## config.mk

```make
export PLATFORM = ihp-sg13g2
export DESIGN_NAME = mem_arbiter
export DESIGN_NICKNAME = d
export VERILOG_FILES = /design/src/rtl/cpu_pkg.sv /design/src/rtl/be_align_check.sv /design/src/rtl/mem_arbiter.sv
export SDC_FILE = /design/constraint.sdc
export NUM_CORES = 1
export LEC_CHECK = 0
export BUFFER_PORTS_ARGS = -buffer_cell sg13g2_buf_4
export CAP_MARGIN = 10
export CORE_MARGIN = 20
export CORE_UTILIZATION = 47
export DETAILED_ROUTE_END_ITERATION = 7
export PLACE_DENSITY = 0.85
export SLEW_MARGIN = 30
export SYNTH_ARGS = -nofsm -noshare
export SYNTH_HDL_FRONTEND = slang
export SYNTH_SLANG_ARGS = --single-unit
```

## constraint.sdc

```tcl
create_clock -name clk -period 1 [get_ports clk]
set_input_delay 0.1 -clock clk [delete_from_list [all_inputs] [get_ports clk]]
set_output_delay 0.1 -clock clk [all_outputs]
set_load 0.005 [all_outputs]
```

## src/rtl/cpu_pkg.sv

```systemverilog
// Shared definitions for the RV32I core memory path: default widths,
// response owner encoding and the legal byte-enable masks.
package cpu_pkg;

    localparam int CPU_WORD_SIZE = 32;
    localparam int CPU_ADDR_SIZE = 10;

    localparam logic OWN_IF = 1'b0;
    localparam logic OWN_D  = 1'b1;

    localparam logic [3:0] BE_WORD    = 4'b1111;
    localparam logic [3:0] BE_HALF_LO = 4'b0011;
    localparam logic [3:0] BE_HALF_HI = 4'b1100;

    // Read response tag carried one cycle alongside the RAM access.
    typedef struct packed {
        logic owner;
        logic valid;
    } resp_tag_t;

endpackage

```

## src/rtl/be_align_check.sv

```systemverilog
// Legality of a byte-enable mask against the low address bits.
// Shared by the arbiter and the load/store unit.
module be_align_check
    import cpu_pkg::*;
(
    input  logic [3:0] be,
    input  logic [1:0] addr_lo,
    output logic       legal
);

    // Word needs a word-aligned address, halves need an even address,
    // single bytes go anywhere; every other mask is rejected.
    always_comb begin
        legal = 1'b0;
        case (be)
            BE_WORD:                            legal = (addr_lo == 2'b00);
            BE_HALF_LO, BE_HALF_HI:             legal = ~addr_lo[0];
            4'b0001, 4'b0010, 4'b0100, 4'b1000: legal = 1'b1;
            default:                            legal = 1'b0;
        endcase
    end

endmodule

```

## src/rtl/mem_arbiter.sv

```systemverilog
// Arbiter sharing one single-port synchronous RAM between instruction
// fetch and data access. Data side wins contention until fetch has lost
// STARVE_LIMIT consecutive cycles, then fetch is forced through.
module mem_arbiter
    import cpu_pkg::*;
#(
    parameter int WORD_SIZE    = CPU_WORD_SIZE,
    parameter int ADDR_SIZE    = CPU_ADDR_SIZE,
    parameter int STARVE_LIMIT = 4
) (
    input  logic                   clk,
    input  logic                   rst,

    input  logic                   if_req,
    input  logic [ADDR_SIZE-1:0]   if_addr,
    output logic                   if_gnt,
    output logic                   if_rvalid,
    output logic [WORD_SIZE-1:0]   if_rdata,

    input  logic                   d_req,
    input  logic                   d_we,
    input  logic [3:0]             d_be,
    input  logic [ADDR_SIZE-1:0]   d_addr,
    input  logic [WORD_SIZE-1:0]   d_wdata,
    output logic                   d_gnt,
    output logic                   d_rvalid,
    output logic [WORD_SIZE-1:0]   d_rdata,
    output logic                   d_misalign,

    output logic                   ram_en,
    output logic [3:0]             ram_we,
    output logic [ADDR_SIZE-3:0]   ram_addr,
    output logic [WORD_SIZE-1:0]   ram_wdata,
    input  logic [WORD_SIZE-1:0]   ram_rdata,

    output logic                   stall_if,
    output logic                   stall_mem
);

    localparam logic [3:0] LIMIT = 4'(STARVE_LIMIT);

    logic [3:0]           starve_cnt;
    logic                 starved;
    logic                 d_legal;
    logic                 d_access;
    logic                 rd_grant;
    resp_tag_t            tag;
    logic                 misalign_q;
    logic                 if_take;
    logic                 d_take;
    logic [WORD_SIZE-1:0] if_rdata_q;
    logic [WORD_SIZE-1:0] d_rdata_q;

    // Fetch addresses are always word aligned; the low bits carry nothing.
    logic unused_if_addr_lo;
    assign unused_if_addr_lo = ^if_addr[1:0];

    be_align_check u_be_check (
        .be      (d_be),
        .addr_lo (d_addr[1:0]),
        .legal   (d_legal)
    );

    assign starved = (starve_cnt == LIMIT);

    // Grants are mutually exclusive and suppressed entirely during reset.
    assign if_gnt    = ~rst & if_req & (~d_req | starved);
    assign d_gnt     = ~rst & d_req & ~(if_req & starved);
    assign stall_if  = ~rst & if_req & ~if_gnt;
    assign stall_mem = ~rst & d_req & ~d_gnt;

    // A misaligned data request is accepted but never touches the RAM.
    assign d_access = d_gnt & d_legal;
    assign rd_grant = if_gnt | (d_access & ~d_we);

    // Drive the RAM from whichever side owns this cycle.
    always_comb begin
        ram_en    = 1'b0;
        ram_we    = 4'b0000;
        ram_addr  = '0;
        ram_wdata = '0;
        if (!rst) ram_wdata = d_wdata;
        if (d_access) begin
            ram_en   = 1'b1;
            ram_addr = d_addr[ADDR_SIZE-1:2];
            if (d_we) ram_we = d_be;
        end else if (if_gnt) begin
            ram_en   = 1'b1;
            ram_addr = if_addr[ADDR_SIZE-1:2];
        end
    end

    // Count consecutive cycles fetch was left waiting; a fetch grant clears it.
    always_ff @(posedge clk) begin
        if (rst)                        starve_cnt <= 4'd0;
        else if (if_gnt)                starve_cnt <= 4'd0;
        else if (if_req && !starved)    starve_cnt <= starve_cnt + 4'd1;
    end

    // Tag each read with its owner; also remember misaligned acceptances.
    always_ff @(posedge clk) begin
        if (rst) begin
            tag        <= '0;
            misalign_q <= 1'b0;
        end else begin
            tag.valid  <= rd_grant;
            tag.owner  <= d_gnt ? OWN_D : OWN_IF;
            misalign_q <= d_gnt & ~d_legal;
        end
    end

    // Reset gates the returning response so a read in flight is dropped.
    assign if_take = ~rst & tag.valid & (tag.owner == OWN_IF);
    assign d_take  = ~rst & tag.valid & (tag.owner == OWN_D);

    // Hold each side's last read word so the non-owner output stays stable.
    always_ff @(posedge clk) begin
        if (rst) begin
            if_rdata_q <= '0;
            d_rdata_q  <= '0;
        end else begin
            if (if_take) if_rdata_q <= ram_rdata;
            if (d_take)  d_rdata_q  <= ram_rdata;
        end
    end

    assign if_rvalid  = if_take;
    assign d_rvalid   = d_take;
    assign if_rdata   = rst ? '0 : (if_take ? ram_rdata : if_rdata_q);
    assign d_rdata    = rst ? '0 : (d_take ? ram_rdata : d_rdata_q);
    assign d_misalign = ~rst & misalign_q;

endmodule

```

==> impl_metrics.json, run 1 <==
{
  "cts_sinks": 71,
  "synth_flop_cell": "dfrbpq_1",
  "place_congestion": 0.629,
  "stop_error": "[ERROR DPL-0033] detailed placement checks failed during check placement.",
  "cts_made_buffers": 17,
  "die_width_um": 158,
  "cts_max_level": 4,
  "cts_hold_buf": 16,
  "cts_root_buf": "buf_4",
  "ys_warn_count": 1,
  "synth_top_area_share": 0.534,
  "dieHeight_um": 158,
  "synth_cell_types": 25,
  "dp_worst_setup_slack_ps": -77.1,
  "synth_seq_cells": 71,
  "stop_stage": "clock tree synthesis",
  "floorplan.initialDensity": 0.490,
  "ys_top_cells_by_count": "78 x o21ai_1, 71 x dfrbpq_1, 70 x nand2_1, 66 x nand2b_1, 40 x nor2b_1",
  "postSynthAreaPerCell_sq_um": 16.0,
  "synth_top_area_cell": "dfrbpq_1",
  "status": "aborted with a tool error",
  "clockBufferDepth": 2,
  "yosysMostFrequentCell": "o21ai_1",
  "rows": 30,
  "cts_resized": 107,
  "ios": 209,
  "syn_area_sq_um": 6510,
  "syn_inst": 408,
  "hpwl_mm": 15.9,
  "post-cts-setup-buffers": 153,
  "io_buffer_count": 206,
  "synth_area_leaders": "dfrbpq_1 53%, o21ai_1 11%, nand2b_1 9.2%, nand2_1 7.8%, nor2b_1 5.6%",
  "synth-seq-area-share": 0.534
}
## through the flow
step	cells	TNS (ps)	utilization	instance area, sq um	hold WS, ps
after detailed placement	733	-1460	0.789	10500	290
after global placement	733	-291	0.789	10500	288
after floorplan	478	0	-	7020	225
## kinds of logic after synthesis
group | synth area share
xor gates and xnor gates | 0.00669
muxes | 0.00279
buffers and inverters | 0.0577
DFF | 0.534
and+or+nand+nor | 0.284
other | 0.00112
AOI/OAI and AO/OA | 0.114
==> run 2: changes to the inputs <==
--- a/config.mk
+++ b/config.mk
@@ -8,9 +8,9 @@
 export BUFFER_PORTS_ARGS = -buffer_cell sg13g2_buf_4
 export CAP_MARGIN = 10
 export CORE_MARGIN = 20
-export CORE_UTILIZATION = 47
+export CORE_UTILIZATION = 40
 export DETAILED_ROUTE_END_ITERATION = 7
-export PLACE_DENSITY = 0.85
+export PLACE_DENSITY_LB_ADDON = 0.15
 export SLEW_MARGIN = 30
 export SYNTH_ARGS = -nofsm -noshare
 export SYNTH_HDL_FRONTEND = slang
==> impl_metrics.json, run 2 <==
{
  "reg2reg_slack_ps": -380,
  "areaGrowthSynthToFinish_pct": 102,
  "synth_top_area_share": 0.534,
  "layout_commonest_cell": "buf_4",
  "hold_start": "d_we",
  "grt_max_degree": 17,
  "grt_util_all_layers": 0.111,
  "clockBufferDepth": 2,
  "antenna_left": 0,
  "synth-compound-area-share": 0.114,
  "synth.area.mux_share": 0.00279,
  "slew_headroom": 0.896,
  "synth_simple_gate_area_frac": 0.284,
  "cap_violations": 0,
  "ys_warn_count": 1,
  "io_buffer_count": 206,
  "tap_cells": 0,
  "drt-total-wl_mm": 22.4,
  "drt-initial-drc-count": 198,
  "synth_comb_area_leader": "simple AND/OR/NAND/NOR gates",
  "drv_fanout": 1,
  "ir_worst_vdd_uv": 12000,
  "drc_errors": 0,
  "ys_top_cells_by_count": "78 x o21ai_1, 71 x dfrbpq_1, 70 x nand2_1, 66 x nand2b_1, 40 x nor2b_1",
  "synth-seq-area-share": 0.534,
  "min_path_cells": 4,
  "finalCritPeriodShare": 1.39,
  "wire_per_inst_um": 25.9,
  "worstSetupPathType": "reg -> out",
  "largestRegisters": "d_rdata_q x32, if_rdata_q x32, starve_cnt x4",
  "syn_inst": 408,
  "synth_seq_cells": 71,
  "dieArea_sq_um": 28100,
  "crit_path_end_kind": "output port",
  "cts_sinks": 71,
  "ios": 209,
  "diodes": 0,
  "syn_area_sq_um": 6510,
  "insertion_delay_ps": 340,
  "floorplan.initialDensity": 0.410,
  "tightest_slew_ps": 260,
  "power.density_nw_per_um2": 530,
  "place_congestion": 0.580,
  "rows": 33,
  "violations": "fanout limit, setup timing",
  "period_needed_ps": 1390,
  "synth_area_leaders": "dfrbpq_1 53%, o21ai_1 11%, nand2b_1 9.2%, nand2_1 7.8%, nor2b_1 5.6%",
  "worstReg2RegStart": "tag[0]$_SDFF_PP0_",
  "dieHeight_um": 168,
  "yosys.area_share.xor_xnor": 0.00669,
  "finalCoreUtilization": 0.830,
  "synth_top_area_cell": "dfrbpq_1",
  "wl_metal2_mm": 14.3,
  "antenna_found_initial": 0,
  "wl_metal3_mm": 7.57,
  "whs_endpoint": "tag[0]$_SDFF_PP0_",
  "cts_root_buf": "buf_4",
  "max_freq_mhz": 719,
  "die_width_um": 168,
  "min_path_type": "in -> reg",
  "yosysMostFrequentCell": "o21ai_1",
  "hpwl_mm": 15.3,
  "reg2reg_depth": 13,
  "clk_pin_slew_worst_paths_ps": 30,
  "grt_pass1_wl_mm": 35.2,
  "crit_path_start_kind": "flop",
  "via_per_inst": 5.01,
  "reg2reg_to": "d_rdata_q[11]$_DFF_P_",
  "core-area_sq_um": 15900,
  "cts_made_buffers": 17,
  "fill_cells": 585,
  "p_leak_nw": 332,
  "via_count": 4337,
  "synth_cell_types": 25,
  "cp.arrival_ps": 1290,
  "rsz0062_at_grt": "true",
  "cts_tree": "built",
  "synth_flop_cell": "dfrbpq_1",
  "cts_max_level": 4,
  "layout.nets": 952,
  "status": "finished, violations left",
  "grt_pass1_vias": 4773,
  "setup_tns_ps": -27760,
  "metal4_length_um": 553,
  "whs_ps": 20.1,
  "postSynthAreaPerCell_sq_um": 16.0,
  "slew_viol_final": 0,
  "first_pass_iters": 4,
  "drive_gt1_frac": 0.455,
  "hold_viol": 0,
  "mostFrequentLayoutCells": "206 x buf_4, 85 x buf_1, 78 x o21ai_1, 71 x tiehi, 67 x dfrbpq_1",
  "worstPathRequired_ps": 900,
  "cp_max_fo": 8,
  "grt-ovfl-total": 0,
  "fin_skew_ps": 2.94,
  "setup_ws_ps": -392,
  "setup_viol": 108
}
-- run 2: cell counts after synthesis --
Identical to the previous run, type by type.
-- run 2: where the power goes --
part / switching (mW) / internal (mW)
combinational: 0.371 / 0.609
clock: 0.812 / 1.23
sequential: 0.0157 / 3.94
-- run 2: cell families after synthesis --
logic type | after synthesis
buffers and inverters | 35
flip-flops | 71
AO/OA/AOI/OAI | 81
AND/OR/NAND/NOR | 216
multiplexers | 1
other | 1
XOR/XNOR | 3
-- run 2: final cells by class --
type | instances | area (sq um) | share of cell area
Timing Repair Buffer | 393 | 5750 | 0.437
Clock inverter | 9 | 49.0 | 0.00372
Sequential cell | 71 | 3490 | 0.265
Inverter | 4 | 36.3 | 0.00275
Multi-Input combinational cell | 301 | 2940 | 0.223
Tie cell | 71 | 515 | 0.0391
Clock buffer | 17 | 392 | 0.0298
-- run 2: critical path, stage by stage (launching register included) --
cell      delay, ps
dfrbpq_1        170
nor2b_2         110
and2_2          170
buf_16          120
buf_16           80
nand2_2          40
o21ai_1          70
buf_2           130
buf_8            70
-- run 2: repair_timing --
item / 4_1_cts / 5_1_grt
setup buffers: 194 / 58
hold endpoints to repair: 21 / 0
hold buffers: 16 / 0
setup endpoints to repair: 117 / 156
pin swaps: 80 / 18
gates resized for setup: 134 / 75
-- run 2: routing by layer --
metal | global-route usage | up-vias | part of all wire
Metal3 | 0.130 | 85 | 0.34
Metal5 | 0 | - | 0
Metal1 | - | 2233 | -
Metal2 | 0.340 | 2019 | 0.64
Metal4 | 0.000973 | 0 | 0.025
-- run 2: how the worst max path moves through the flow --
stage                            from                     end
floorplan           tag[0]$_SDFF_PP0_  if_rdata_q[10]$_DFF_P_
global placement    tag[0]$_SDFF_PP0_             if_rdata[3]
detailed placement  tag[0]$_SDFF_PP0_             if_rdata[8]
CTS                 tag[0]$_SDFF_PP0_             if_rdata[8]
global route        tag[0]$_SDFF_PP0_             d_rdata[11]
finish              tag[0]$_SDFF_PP0_             d_rdata[11]
-- run 2: through the flow --
stage | std cells | setup WS [ps] | instance area, sq um | power (mW)
final | 866 | -392 | 13200 | 6.98
after global routing | 866 | -478 | 13200 | 7.20
after detailed placement | 741 | -99.5 | 10500 | 4.74
after floorplan | 478 | 152 | 7020 | 4.26
after CTS | 952 | -363 | 13400 | 6.94
after global placement | 741 | -59.3 | 10500 | 4.72
(Power assumes the default switching activity.)
==> run 3: changes to the inputs <==
--- a/config.mk
+++ b/config.mk
@@ -11,6 +11,7 @@
 export CORE_UTILIZATION = 40
 export DETAILED_ROUTE_END_ITERATION = 7
 export PLACE_DENSITY_LB_ADDON = 0.15
+export REMOVE_ABC_BUFFERS = 1
 export SLEW_MARGIN = 30
 export SYNTH_ARGS = -nofsm -noshare
 export SYNTH_HDL_FRONTEND = slang
==> impl_metrics.json, run 3 (synthesis results as in run 2) <==
{
  "die_width_um": 168,
  "worstSetupPathType": "reg -> out",
  "dp_worst_setup_slack_ps": -96.1,
  "p_seq_frac": 0.568,
  "via_per_inst": 4.92,
  "ir_worst_vdd_uv": 9220,
  "place_area_sq_um": 10500,
  "layout.nets": 955,
  "drive_gt1_frac": 0.441,
  "areaGrowthSynthToFinish_pct": 100,
  "internal_power_mw": 5.76,
  "reg2reg_to": "if_rdata_q[11]$_DFF_P_",
  "total_power_mw": 6.95,
  "antenna_found_initial": 0,
  "whs_ps": 28.0,
  "grt-ovfl-total": 0,
  "via_count": 4278,
  "io_buffer_count": 206,
  "worstPathRequired_ps": 900,
  "diodes": 0,
  "cp.arrival_ps": 1290,
  "max_freq_mhz": 720,
  "reg2reg_depth": 12,
  "antenna_left": 0,
  "cts_sinks": 71,
  "p_leak_nw": 341,
  "rsz0062_at_grt": "true",
  "wl_metal3_mm": 9.26,
  "mostFrequentLayoutCells": "206 x buf_4, 87 x buf_1, 78 x o21ai_1, 71 x tiehi, 69 x dfrbpq_1",
  "violations": "fanout limit, setup timing",
  "wl_metal2_mm": 11.9,
  "fin_skew_ps": 5.26,
  "drv_fanout": 1,
  "final_cell_area_sq_um": 13000,
  "floorplan.initialDensity": 0.410,
  "drc_errors": 0,
  "grt_pass1_wl_mm": 33.7,
  "slew_viol_final": 0,
  "reg2reg_slack_ps": -340,
  "grt_max_degree": 17,
  "crit_path_end": "d_rdata[15]",
  "drt-initial-drc-count": 151,
  "first_pass_iters": 4,
  "regArea_sq_um": 3480,
  "clk_pin_slew_worst_paths_ps": 30,
  "finalCritPeriodShare": 1.39,
  "insertion_delay_ps": 330,
  "cap_violations": 0,
  "setup_tns_ps": -28730,
  "startpoint": "tag[0]$_SDFF_PP0_",
  "multiInputGateArea_sq_um": 2920,
  "rows": 33,
  "dieHeight_um": 168,
  "swShare": 0.172,
  "drt-total-wl_mm": 22.1,
  "power.density_nw_per_um2": 534,
  "slew_headroom": 0.850,
  "fin_cells": 869,
  "fill_cells": 569,
  "core-area_sq_um": 15900,
  "setup_ws_ps": -389,
  "grt_util_all_layers": 0.108,
  "p_comb_frac": 0.136,
  "worstReg2RegStart": "tag[0]$_SDFF_PP0_",
  "cp_max_fo": 5,
  "cts_root_buf": "buf_4",
  "metal4_length_um": 842,
  "wire_per_inst_um": 25.4,
  "hold_viol": 0,
  "place_congestion": 0.641,
  "dieArea_sq_um": 28100,
  "finalCoreUtilization": 0.821,
  "period_needed_ps": 1390,
  "status": "finished, violations left",
  "setup_viol": 114,
  "crit_path_end_kind": "output port",
  "cts_tree": "built",
  "cts_made_buffers": 17,
  "hold_start": "d_we",
  "crit_path_start_kind": "flop",
  "switching_power_mw": 1.19,
  "tap_cells": 0,
  "clockBufferDepth": 2,
  "hpwl_mm": 14.9,
  "grt_pass1_vias": 4664,
  "ios": 209,
  "placedCellCount": 734,
  "cts_max_level": 4,
  "min_path_type": "in -> reg",
  "layout_commonest_cell": "buf_4",
  "tightest_slew_ps": 377,
  "largestRegisters": "d_rdata_q x32, if_rdata_q x32, starve_cnt x4",
  "clkPwrFrac": 0.295
}
## run 3: changes by cell type in the layout (fill, tap and decap cells not counted), moves of 3 or more
cell / before / now
buf_16: 21 / 15
buf_8: 40 / 44
dlygate4sd3_1: 16 / 19
nor2b_1: 32 / 37
nor2b_2: 8 / 3
## run 3: worst min-delay path by stage
stage,slack [ps],to,cells past startpoint
5_1_grt,20,d_rdata_q[13]$_DFF_P_,4
6_report,30,tag[0]$_SDFF_PP0_,4
2_1_floorplan,230,d_misalign,1
3_3_place_gp,290,if_rdata_q[2]$_DFF_P_,3
3_5_place_dp,290,d_rdata_q[6]$_DFF_P_,3
4_1_cts,9,if_rdata_q[12]$_DFF_P_,4
## run 3: routing by layer
| metal | track usage | vias up | part of all wire |
|---|---|---|---|
| Metal1 | - | 2232 | - |
| Metal3 | 0.159 | 100 | 0.42 |
| Metal5 | 0 | - | 0 |
| Metal2 | 0.285 | 1946 | 0.54 |
| Metal4 | 0.00308 | 0 | 0.038 |
## run 3: worst max-delay path: stages (launching register included)
cell and delay [ps]:
dfrbpq_1 180, nor2b_2 110, and2_2 170, buf_16 110
buf_16 70, buf_8 60, nand2_2 40, o21ai_1 70
buf_4 140
## run 3: cell type report
type,count,area share
clock buffer,17,0.0301
clock inverter,9,0.00376
inverter,4,0.00181
multi-input combinational,301,0.224
sequential,71,0.267
tie,71,0.0396
timing repair buffer,396,0.433
## run 3: timing repair
action | in CTS | in global routing
pin swaps | 62 | 19
hold buffers | 19 | 0
setup endpoints to repair | 108 | 145
setup buffers | 167 | 51
hold endpoints to repair | 25 | 0
gates resized for setup | 106 | 75
## run 3: power groups by stage
stage               registers (mW)  logic (mW)  clock network [mW]
detailed placement            3.99       0.751                   0
finish                        3.95       0.947                2.05
CTS                           3.95       0.910                2.07
global placement              3.99       0.738                   0
floorplan                     3.98       0.221                   0
global route                  3.95        1.02                2.20
==> run 4: changes to the inputs <==
--- a/config.mk
+++ b/config.mk
@@ -12,7 +12,7 @@
 export DETAILED_ROUTE_END_ITERATION = 7
 export PLACE_DENSITY_LB_ADDON = 0.15
 export REMOVE_ABC_BUFFERS = 1
-export SLEW_MARGIN = 30
+export SETUP_SLACK_MARGIN = 0.05
 export SYNTH_ARGS = -nofsm -noshare
 export SYNTH_HDL_FRONTEND = slang
 export SYNTH_SLANG_ARGS = --single-unit
==> impl_metrics.json, run 4 (synthesis results as in run 2) <==
{
  "mostFrequentLayoutCells": "208 x buf_4, 78 x o21ai_1, 71 x tiehi, 69 x dfrbpq_1, 67 x buf_1",
  "drv_fanout": 1,
  "clockBufferDepth": 2,
  "hold_viol": 0,
  "rsz0062_at_grt": "true",
  "worstPathRequired_ps": 900,
  "min_path_type": "in -> reg",
  "diodes": 0,
  "setup_tns_ps": -28660,
  "tap_cells": 0,
  "ios": 209,
  "cts_root_buf": "buf_4",
  "place_congestion": 0.641,
  "whs_endpoint": "tag[0]$_SDFF_PP0_",
  "worstSetupPathType": "reg -> out",
  "reg2reg_depth": 8,
  "slew_viol_final": 0,
  "cts_tree": "built",
  "rows": 33,
  "cp.arrival_ps": 1300,
  "crit_chain": "nor2b_2, nor2b_2, buf_8, buf_16, nand2_2, o21ai_1, buf_4",
  "core-area_sq_um": 15900,
  "cts_max_level": 4,
  "via_count": 4150,
  "cp_max_fo": 8,
  "status": "finished, violations left",
  "cp_top_family": "buffers and inverters",
  "floorplan.initialDensity": 0.410,
  "grt_pass1_vias": 4604,
  "grt_max_degree": 17,
  "placedCellCount": 734,
  "worstReg2RegStart": "tag[0]$_SDFF_PP0_",
  "drc_errors": 0,
  "drive_gt1_frac": 0.453,
  "total_power_mw": 6.96,
  "areaGrowthSynthToFinish_pct": 98.1,
  "power.density_nw_per_um2": 540,
  "p_leak_nw": 347,
  "io_buffer_count": 206,
  "setup_ws_ps": -400,
  "grt_pass1_wl_mm": 33.5,
  "ir_worst_vdd_uv": 33900,
  "drt-total-wl_mm": 22.0,
  "slew_headroom": 0.849,
  "whs_ps": 25.6,
  "grt_util_all_layers": 0.108,
  "largestRegisters": "d_rdata_q x32, if_rdata_q x32, starve_cnt x4",
  "first_pass_iters": 4,
  "fin_skew_ps": 7.66,
  "finalCoreUtilization": 0.813,
  "place_area_sq_um": 10500,
  "via_per_inst": 4.91,
  "crit_path_frequent_cell": "nor2b_2",
  "crit_slowest_cell": "dfrbpq_1",
  "crit_path_start_kind": "flop",
  "tightest_slew_ps": 378,
  "wire_per_inst_um": 26.0,
  "slowest_delay_ps": 180,
  "clk_pin_slew_worst_paths_ps": 30,
  "min_path_cells": 4,
  "final_cell_area_sq_um": 12900,
  "fill_cells": 580,
  "grt-ovfl-total": 0,
  "cts_sinks": 71,
  "startpoint": "tag[0]$_SDFF_PP0_",
  "antenna_found_initial": 0,
  "cap_violations": 0,
  "reg2reg_slack_ps": -100,
  "hpwl_mm": 14.9,
  "cts_made_buffers": 17,
  "period_needed_ps": 1400,
  "dieHeight_um": 168,
  "dp_worst_setup_slack_ps": -96.1,
  "setup_viol": 118,
  "path_buf_inv": 3,
  "hold_start": "d_we",
  "finalCritPeriodShare": 1.40,
  "fin_cells": 846,
  "layout.nets": 932,
  "violations": "fanout limit, setup timing",
  "die_width_um": 168,
  "insertion_delay_ps": 330,
  "crit_path_end_kind": "output port",
  "reg2reg_to": "d_rdata_q[12]$_DFF_P_",
  "layout_commonest_cell": "buf_4",
  "max_freq_mhz": 714,
  "dieArea_sq_um": 28100,
  "drt-initial-drc-count": 175,
  "antenna_left": 0
}
==> run 4: worst reg2reg max path, stage by stage (launching register included) <==
cell and delay, ps:
dfrbpq_1 180, nor2b_2 120, and2_2 190, buf_16 120
buf_8 80, nand2_2 40, o21ai_1 60, buf_2 120
buf_2 80
==> run 4: layer usage <==
metal,GRT usage,routed length (um),vias up
Metal5,0,0,-
Metal4,0.00211,489,0
Metal3,0.160,9270,65
Metal2,0.283,12200,1903
Metal1,-,-,2182
==> run 4: repair_timing <==
action,CTS,global route
gates resized for setup,114,65
setup buffers,170,39
hold endpoints to repair,25,1
pin swaps,62,18
endpoints found under the setup margin,145,157
hold buffers,19,1
==> run 4: layout make-up <==
type,instances,area (sq um),share of cell area
clock buffer,17,392,0.0304
tie,71,515,0.0400
multi-input combinational,301,2930,0.227
sequential,71,3480,0.270
clock inverter,9,49.0,0.00380
inverter,4,25.4,0.00197
timing repair buffer,373,5500,0.427
==> run 4: where the power goes <==
part | internal (mW) | switching [mW]
Sequential | 3.93 | 0.0165
Combinational | 0.592 | 0.356
Clock | 1.23 | 0.834
==> run 4: worst max-delay path by stage <==
stage / end / slack, ps / cells after the start
after global placement: ram_addr[5] / -70 / 7
final: if_rdata[31] / -400 / 7
after detailed placement: ram_addr[0] / -100 / 7
after global routing: if_rdata[31] / -470 / 7
after floorplan: if_rdata_q[0]$_DFF_P_ / -1030 / 4
after CTS: if_rdata[4] / -350 / 7
